<file path="src/rtl/usart_fifo.sv">
// usart_fifo - parametrised synchronous FIFO for the USART TX/RX data paths.
//
// Single clock (CPU_Clk), asynchronous active-low reset (Reset_n).
// Depth is 2^ADDR_W and every entry is usable. The pointers carry one extra
// wrap bit, so full and empty are told apart without a separate counter.
// data_out is first-word-fall-through and reads as 0 while the FIFO is empty.
//
// Ports:
//   CPU_Clk       in   clock, rising edge
//   Reset_n       in   asynchronous active-low reset
//   Clear         in   synchronous flush, wins over WR/RD
//   data_in       in   write data [DATA_W]
//   WR            in   write request
//   RD            in   read request (pops head word)
//   data_out      out  head word, 0 when empty [DATA_W]
//   full          out  level == 2^ADDR_W
//   empty         out  level == 0
//   almost_full   out  level >= AF_LVL
//   almost_empty  out  level <= AE_LVL
//   level         out  stored word count [ADDR_W+1]
//   overflow      out  sticky rejected-write flag
//   underflow     out  sticky rejected-read flag
//
// Optional feature macro: FIFO_ERR_FLAGS_EN
//   defined   -> overflow/underflow are sticky registers cleared by Clear/reset
//   undefined -> overflow/underflow are tied to 0, no flag registers exist
module usart_fifo #(
  parameter int DATA_W = 8,
  parameter int ADDR_W = 4,
  parameter int AF_LVL = 12,
  parameter int AE_LVL = 4
) (
  input  logic              CPU_Clk,
  input  logic              Reset_n,
  input  logic              Clear,
  input  logic [DATA_W-1:0] data_in,
  input  logic              WR,
  input  logic              RD,
  output logic [DATA_W-1:0] data_out,
  output logic              full,
  output logic              empty,
  output logic              almost_full,
  output logic              almost_empty,
  output logic [ADDR_W:0]   level,
  output logic              overflow,
  output logic              underflow
);

  localparam int DEPTH = 1 << ADDR_W;
  localparam logic [ADDR_W:0] AF_THR = AF_LVL[ADDR_W:0];
  localparam logic [ADDR_W:0] AE_THR = AE_LVL[ADDR_W:0];

  logic [DATA_W-1:0] mem [DEPTH];
  logic [ADDR_W:0]   wr_ptr;
  logic [ADDR_W:0]   rd_ptr;
  logic              wr_en;
  logic              rd_en;

  // Flags come straight from the registered pointers so none of them lags.
  assign level        = wr_ptr - rd_ptr;
  assign empty        = (wr_ptr == rd_ptr);
  assign full         = (wr_ptr[ADDR_W-1:0] == rd_ptr[ADDR_W-1:0]) &&
                        (wr_ptr[ADDR_W] != rd_ptr[ADDR_W]);
  assign almost_full  = (level >= AF_THR);
  assign almost_empty = (level <= AE_THR);

  // A write into a full FIFO is only legal if the head leaves in the same cycle.
  assign rd_en = RD && !Clear && !empty;
  assign wr_en = WR && !Clear && (!full || RD);

  always_ff @(posedge CPU_Clk or negedge Reset_n) begin
    if (!Reset_n) begin
      wr_ptr <= '0;
      rd_ptr <= '0;
    end else if (Clear) begin
      wr_ptr <= '0;
      rd_ptr <= '0;
    end else begin
      if (wr_en) wr_ptr <= wr_ptr + 1'b1;
      if (rd_en) rd_ptr <= rd_ptr + 1'b1;
    end
  end

  // Storage is deliberately not reset; the pointers define what is valid.
  // Reset_n gates the write so nothing lands while reset is held.
  always_ff @(posedge CPU_Clk) begin
    if (wr_en && Reset_n) mem[wr_ptr[ADDR_W-1:0]] <= data_in;
  end

  assign data_out = empty ? '0 : mem[rd_ptr[ADDR_W-1:0]];

`ifdef FIFO_ERR_FLAGS_EN
  logic ovf_q;
  logic unf_q;

  always_ff @(posedge CPU_Clk or negedge Reset_n) begin
    if (!Reset_n) begin
      ovf_q <= 1'b0;
      unf_q <= 1'b0;
    end else if (Clear) begin
      ovf_q <= 1'b0;
      unf_q <= 1'b0;
    end else begin
      if (WR && full && !RD) ovf_q <= 1'b1;
      if (RD && empty)       unf_q <= 1'b1;
    end
  end

  assign overflow  = ovf_q;
  assign underflow = unf_q;
`else
  assign overflow  = 1'b0;
  assign underflow = 1'b0;
`endif

endmodule

</file>
<file path="config.mk">
export PLATFORM = ihp-sg13g2
export DESIGN_NAME = usart_fifo
export DESIGN_NICKNAME = d
export VERILOG_FILES = /design/src/rtl/usart_fifo.sv
export SDC_FILE = /design/constraint.sdc
export NUM_CORES = 1
export LEC_CHECK = 0
export ABC_AREA = 0
export BUFFER_PORTS_ARGS = -buffer_cell sg13g2_buf_2
export CORE_MARGIN = 20
export CORE_UTILIZATION = 35
export DETAILED_ROUTE_END_ITERATION = 10
export HOLD_SLACK_MARGIN = 0.1
export PLACE_DENSITY = 0.55
export SLEW_MARGIN = 20
export SYNTH_ARGS = -nofsm -noshare
export SYNTH_HDL_FRONTEND = slang
export SYNTH_SLANG_ARGS = --single-unit
</file>
<file path="constraint.sdc">
create_clock -name CPU_Clk -period 1.8 [get_ports CPU_Clk]
set_input_delay 0 -clock CPU_Clk [delete_from_list [all_inputs] [get_ports CPU_Clk]]
set_output_delay 0 -clock CPU_Clk [all_outputs]
set_load 0.005 [all_outputs]
</file>
==> results.py, run 1 <==
metrics = {
    "clocking": {
        "cts_made_buffers": 49,
        "cts_root_buf": "buf_8",
        "htree_levels": 5,
        "cts_tree": "done",
        "clock_path_buffers": 3,
        "clkTransAtPathRegs_ps": 20,
        "numClockSinks": 138,
        "clkLatencyLatePin_ps": 370,
    },
    "detailed_routing": {
        "wl_per_cell_um": 30.2,
        "drt-total-wl_um": 22300,
        "antenna_left": 0,
        "vias": 4212,
        "dr.pass1.iters": 4,
        "drcViolationCount": 0,
        "viasPerCell": 5.71,
        "drtIter0Drc": 118,
    },
    "die": {
        "start_util": 0.358,
        "fp.dieW_um": 229,
        "die_area_mm2": 0.0526,
        "tapcell.inserted": 0,
        "core_mm2": 0.0350,
        "io_pins": 32,
        "die_y_um": 229,
        "std_cell_rows": 49,
    },
    "final_layout": {
        "n_antenna_cell": 0,
        "register_area_mm2": 0.00676,
        "finalNonFillerCells": 738,
        "layout-drive-gt1-share": 0.153,
        "design_area_mm2": 0.0152,
        "multi_input_area_mm2": 0.00492,
        "area_growth_pct": 21.5,
        "post-route-util": 0.435,
        "fill_cells": 2015,
        "nNetsFinal": 743,
    },
    "place": {
        "port-buffer-count": 29,
        "placed_area_mm2": 0.0134,
        "dp_slack_ps": 147,
        "dp_cells": 665,
        "hpwl_um": 15900,
        "place.gp.congestion": 0.471,
    },
    "power": {
        "power_density_mw_per_mm2": 610,
        "total_power_mw": 9.30,
        "ir_drop_mv": 5.24,
        "p_leak_nw": 1340,
    },
    "synthesis": {
        "syn-cell-area_mm2": 0.0125,
        "synthCells": 506,
        "synth.largest_area_cell": "dfrbpq_1",
        "avgSynthCellArea_um2": 24.8,
        "ys_seq_elements": 138,
        "synth_top_area_frac": 0.539,
        "yosysUniqueCellTypes": 30,
        "yosysMostFrequentCell": "mux2_1",
        "yosys_warnings": 1,
        "synth_common_cells": "mux2_1, dfrbpq_1, buf_1, mux4_1",
        "synth.area.top_cells": "dfrbpq_1, mux2_1, mux4_1",
        "synth_top_flop_cell": "dfrbpq_1",
        "seq_area_frac_synth": 0.539,
    },
    "timing": {
        "skew_ps": 9.83,
        "setup_ws_ps": 109,
        "fmax_mhz": 591,
        "rsz0062_at_grt": "yes",
        "holdWs_ps": 165,
        "fin_crit_sh": 0.940,
        "finalHoldViolations": 0,
        "worst_pin_slew_ps": 296,
        "drv_fanout": 1,
        "post-route-min-period_ps": 1690,
        "max_slew_margin": 0.882,
        "finalSetupViolations": 0,
        "fin_tns_setup_ps": 0,
        "drv_slew": 0,
    },
    "global_routing": {
        "grt_pass1_vias": 4666,
        "antenna_found_initial": 0,
        "grt_max_degree": 17,
        "grt_pass1_wl_um": 33900,
        "grt.total_usage": 0.0583,
        "overflow": 0,
    },
    "flow_run": {
        "timing.max_cap.violations": 0,
    },
    "setup_path": {
        "worst_ep_required_time_ps": 1800,
        "critPathBufInv": 2,
        "rr_worst_depth": 8,
        "path_max_fanout": 8,
        "crit_type": "flop to output pin",
        "crit_path_cell_trace": "buf_4, nand2b_1, o21ai_1, a22oi_1, o21ai_1, xnor2_1, nor3_1, buf_2",
        "critical-path-top-delay-family": "compound AO/OA/AOI/OAI gates",
        "cp.depth": 8,
        "crit_path_max_incr_delay_ps": 250,
        "crit_top_cell": "o21ai_1",
        "worst_setup_path_end_kind": "output pin",
        "worstPathArrival_ps": 1690,
        "critPathSlowestCell": "dfrbpq_2",
        "crit_path_start_kind": "flop",
    },
    "outcome": {
        "violations": "max-fanout violations",
        "status": "finished with violations",
    },
    "worst_hold_path": {
        "hold_path.class": "input pin to flop",
        "whs_path_depth": 3,
    },
}
## cells in the final DEF, fill, tap and decap left out, drive strengths merged, types with 4 or more instances in the layout
| cell | instances |
|---|---|
| a221oi | 8 |
| o21ai | 19 |
| nor3 | 7 |
| buf | 137 |
| dfrbpq | 138 |
| nand2b | 11 |
| nor2 | 23 |
| xor2 | 6 |
| tiehi | 128 |
| mux4 | 27 |
| inv | 21 |
| nand3 | 5 |
| dlygate4sd3 | 13 |
| nor2b | 6 |
| nand2 | 18 |
| xnor2 | 13 |
| mux2 | 142 |
| a21oi | 4 |
## timing repair
item / CTS / global route
setup endpoints to repair: 10 / 46
endpoints found under the hold margin: 100 / 0
pin swaps: 0 / 1
setup buffers: 0 / 1
resized for setup: 10 / 3
hold buffers: 13 / 0
## state kept, by name (all words and copies together), names as in the netlist
name,count
wr_ptr,5
rd_ptr,5
mem,128
## worst min-delay path, delay by kind of cell
kind          cells  cell delay (ps)
simple gates      1               40
buf+inv           2              460
## layout make-up
| type | count | area share |
|---|---|---|
| clock buffers | 49 | 0.0987 |
| clock inverters | 10 | 0.00357 |
| inverters | 11 | 0.00393 |
| multi-input cells | 299 | 0.323 |
| flip-flops and latches | 138 | 0.444 |
| tie cells | 130 | 0.0619 |
| repair buffers | 101 | 0.0650 |
## cells by family (layout without fill, tap and decap cells)
logic type      Yosys count  after routing  synth area share
buf+inv                  67            171            0.0678
mux                     169            169             0.287
compound gates           34             34            0.0286
other cells               2            130           0.00116
xor+xnor                 19             19            0.0220
flops                   138            138             0.539
simple gates             77             77            0.0540
## final timing paths
kind	start	to	slack, ps
worst max register to register	rd_ptr[1]	wr_ptr[0]	120
max in group asynchronous	Reset_n	rd_ptr[4]	1290
worst min-delay path	Clear	wr_ptr[4]	170
worst max-delay path	rd_ptr[0]	almost_empty	110
min in group asynchronous	Reset_n	rd_ptr[1]	180
worst min register to register	mem[0][4]	mem[0][4]	310
## metal layers
layer | GRT usage | routed length (um)
Metal3 | 0.105 | 10800
Metal4 | 0 | 72
Metal5 | 0 | 0
Metal2 | 0.131 | 11500
## power breakdown
part | internal [mW] | switching [mW] | total (mW)
Clock | 2.65 | 1.11 | 3.76
Sequential | 4.42 | 0.0779 | 4.50
Combinational | 0.622 | 0.417 | 1.04
Power figures use the tool's default switching activity.
==> run 2, diff against run 1 <==
--- a/config.mk
+++ b/config.mk
@@ -6,7 +6,8 @@
 export NUM_CORES = 1
 export LEC_CHECK = 0
 export ABC_AREA = 0
-export BUFFER_PORTS_ARGS = -buffer_cell sg13g2_buf_2
+export BUFFER_PORTS_ARGS = -buffer_cell sg13g2_buf_4
+export CAP_MARGIN = 20
 export CORE_MARGIN = 20
 export CORE_UTILIZATION = 35
 export DETAILED_ROUTE_END_ITERATION = 10
==> run 2 against run 1 <==
Net effect:
- the flow still finishes with violations (max-fanout violations)
- routed wire length rose by 2.3%
- sequential cell count did not move
- die area did not move
- clock skew fell by 2.0 ps
- core utilization rose by 0.69 points
- critical path depth fell by 1
- sequential power barely moved
- cell count rose by 0.27%
- register-to-register slack improved by 60 ps
- worst hold slack got worse by 7.6 ps
- clock-buffer cell count did not move
- highest routed layer is now Metal5
==> results.py, run 2 (same netlist as run 1, synthesis figures left out) <==
metrics = {
    "power": {
        "seqPwrFrac": 0.477,
        "power_density_mw_per_mm2": 609,
        "total_power_mw": 9.43,
        "p_leak_nw": 1340,
        "p_comb_frac": 0.124,
        "p_sw_mw": 1.65,
        "p_sw_frac": 0.175,
        "clkPwrFrac": 0.400,
        "intPower_mw": 7.78,
        "ir_drop_mv": 8.95,
    },
    "outcome": {
        "violations": "max-fanout violations",
        "status": "finished with violations",
    },
    "detailed_routing": {
        "drcViolationCount": 0,
        "dr.pass1.iters": 4,
        "routedLengthmetal2_um": 11600,
        "drtIter0Drc": 157,
        "wl_metal4_um": 382,
        "viasPerCell": 5.71,
        "route.metal3.wl_um": 10800,
        "wl_per_cell_um": 30.9,
        "antenna_left": 0,
        "vias": 4227,
        "drt-total-wl_um": 22800,
    },
    "die": {
        "std_cell_rows": 49,
        "fp.dieW_um": 229,
        "io_pins": 32,
        "die_y_um": 229,
        "tapcell.inserted": 0,
        "start_util": 0.358,
        "core_mm2": 0.0350,
        "die_area_mm2": 0.0526,
    },
    "clocking": {
        "cts_made_buffers": 49,
        "clock_path_buffers": 3,
        "numClockSinks": 138,
        "cts_root_buf": "buf_8",
        "clkLatencyLatePin_ps": 370,
        "clkTransAtPathRegs_ps": 30,
        "htree_levels": 5,
        "cts_tree": "done",
    },
    "timing": {
        "fmax_mhz": 592,
        "finalHoldViolations": 0,
        "drv_fanout": 1,
        "finalSetupViolations": 0,
        "skew_ps": 7.86,
        "max_slew_margin": 0.903,
        "rsz0062_at_grt": "no",
        "post-route-min-period_ps": 1690,
        "worst_pin_slew_ps": 243,
        "fin_tns_setup_ps": 0,
        "drv_slew": 0,
        "fin_crit_sh": 0.938,
    },
    "global_routing": {
        "antenna_found_initial": 0,
        "grt_pass1_wl_um": 34800,
        "grt_max_degree": 17,
        "overflow": 0,
        "grt_pass1_vias": 4632,
        "grt.total_usage": 0.0596,
    },
    "final_layout": {
        "largest_reg_flops": 128,
        "area_growth_pct": 23.4,
        "final_cell_mix": "mux2_1, dfrbpq_1, tiehi, buf_8, buf_4",
        "final_common_cell": "mux2_1",
        "layout-drive-gt1-share": 0.161,
        "n_antenna_cell": 0,
        "post-route-util": 0.442,
        "fill_cells": 1983,
        "nNetsFinal": 745,
    },
    "setup_path": {
        "critical-path-top-delay-family": "buffers and inverters",
        "crit_type": "flop to output pin",
        "worstPathArrival_ps": 1690,
        "critPathSlowestCell": "dfrbpq_1",
        "path_max_fanout": 6,
        "worst_ep_required_time_ps": 1800,
        "crit_top_cell": "buf_4",
        "crit_path_cell_trace": "buf_4, buf_4, mux4_1, nand2b_1, o21ai_1, a221oi_1, buf_4",
        "critPathBufInv": 3,
        "worst_setup_path_end_kind": "output pin",
        "crit_path_start_kind": "flop",
        "crit_path_max_incr_delay_ps": 240,
    },
    "worst_hold_path": {
        "hold_path.class": "input pin to flop",
    },
    "place": {
        "port-buffer-count": 29,
        "hpwl_um": 16300,
        "place.gp.congestion": 0.469,
    },
    "flow_run": {
        "timing.max_cap.violations": 0,
    },
}
==> run 2: changes by cell type in the layout (fill, tap and decap cells not counted), moves of 2 or more <==
cell   before  now
buf_2      52   22
buf_1      31   29
buf_4       4   35
buf_8      34   37
==> run 2: cell type report <==
class	instances	area (um2)	share of cell area
Clock buffer	49	1500	0.0972
Clock inverter	10	54.4	0.00352
Tie cell	130	943	0.0610
Inverter	11	61.7	0.00399
Timing Repair Buffer	103	1220	0.0791
Multi-Input combinational cell	299	4930	0.318
Sequential cell	138	6760	0.437
==> run 2: tightest hold or removal path, cell delays in order <==
cell and delay (ps):
dlygate4sd3_1 350, buf_4 100, nor2_1 40
==> run 2: final timing paths <==
kind | from | end | slack [ps] | cells after the start
max reg2reg | rd_ptr[1] | wr_ptr[4] | 180 | 8
min in group asynchronous | Reset_n | rd_ptr[4] | 190 | 2
min reg2reg | mem[3][5] | mem[3][5] | 310 | 1
max in group asynchronous | Reset_n | rd_ptr[2] | 1300 | 3
min | Clear | rd_ptr[3] | 160 | 3
max | rd_ptr[1] | data_out[2] | 110 | 7
==> run 2: what timing repair did <==
item	in CTS	in global routing
resized for setup	13	14
endpoints found under the setup margin	8	13
setup buffers	0	4
pin swaps	1	4
hold buffers	13	0
hold endpoints to repair	108	0
==> run 2: per-layer routing <==
metal / track usage / share of wire / vias up
Metal4: 0.00185 / 0.017 / 2
Metal3: 0.103 / 0.47 / 42
Metal5: 0 / 0.00031 / -
Metal1: - / - / 2260
Metal2: 0.137 / 0.51 / 1923
==> run 2: per-stage QoR <==
stage               std cells  hold slack (ps)  worst slack (ps)  cell area [um2]
finish                    740              158               111            15500
floorplan                 634             97.0               389            13500
global placement          664              153               169            13600
detailed placement        664              152               139            13600
CTS                       736              152              2.81            15400
global route              740              151              3.04            15500
==> run 2: power by group through the flow <==
| stage | registers (mW) | clock network [mW] | logic (mW) |
|---|---|---|---|
| after floorplan | 4.49 | 0 | 0.790 |
| after global placement | 4.52 | 0 | 1.10 |
| after detailed placement | 4.53 | 0 | 1.10 |
| after CTS | 4.50 | 3.80 | 1.15 |
| after global routing | 4.51 | 3.95 | 1.26 |
| final | 4.49 | 3.77 | 1.16 |
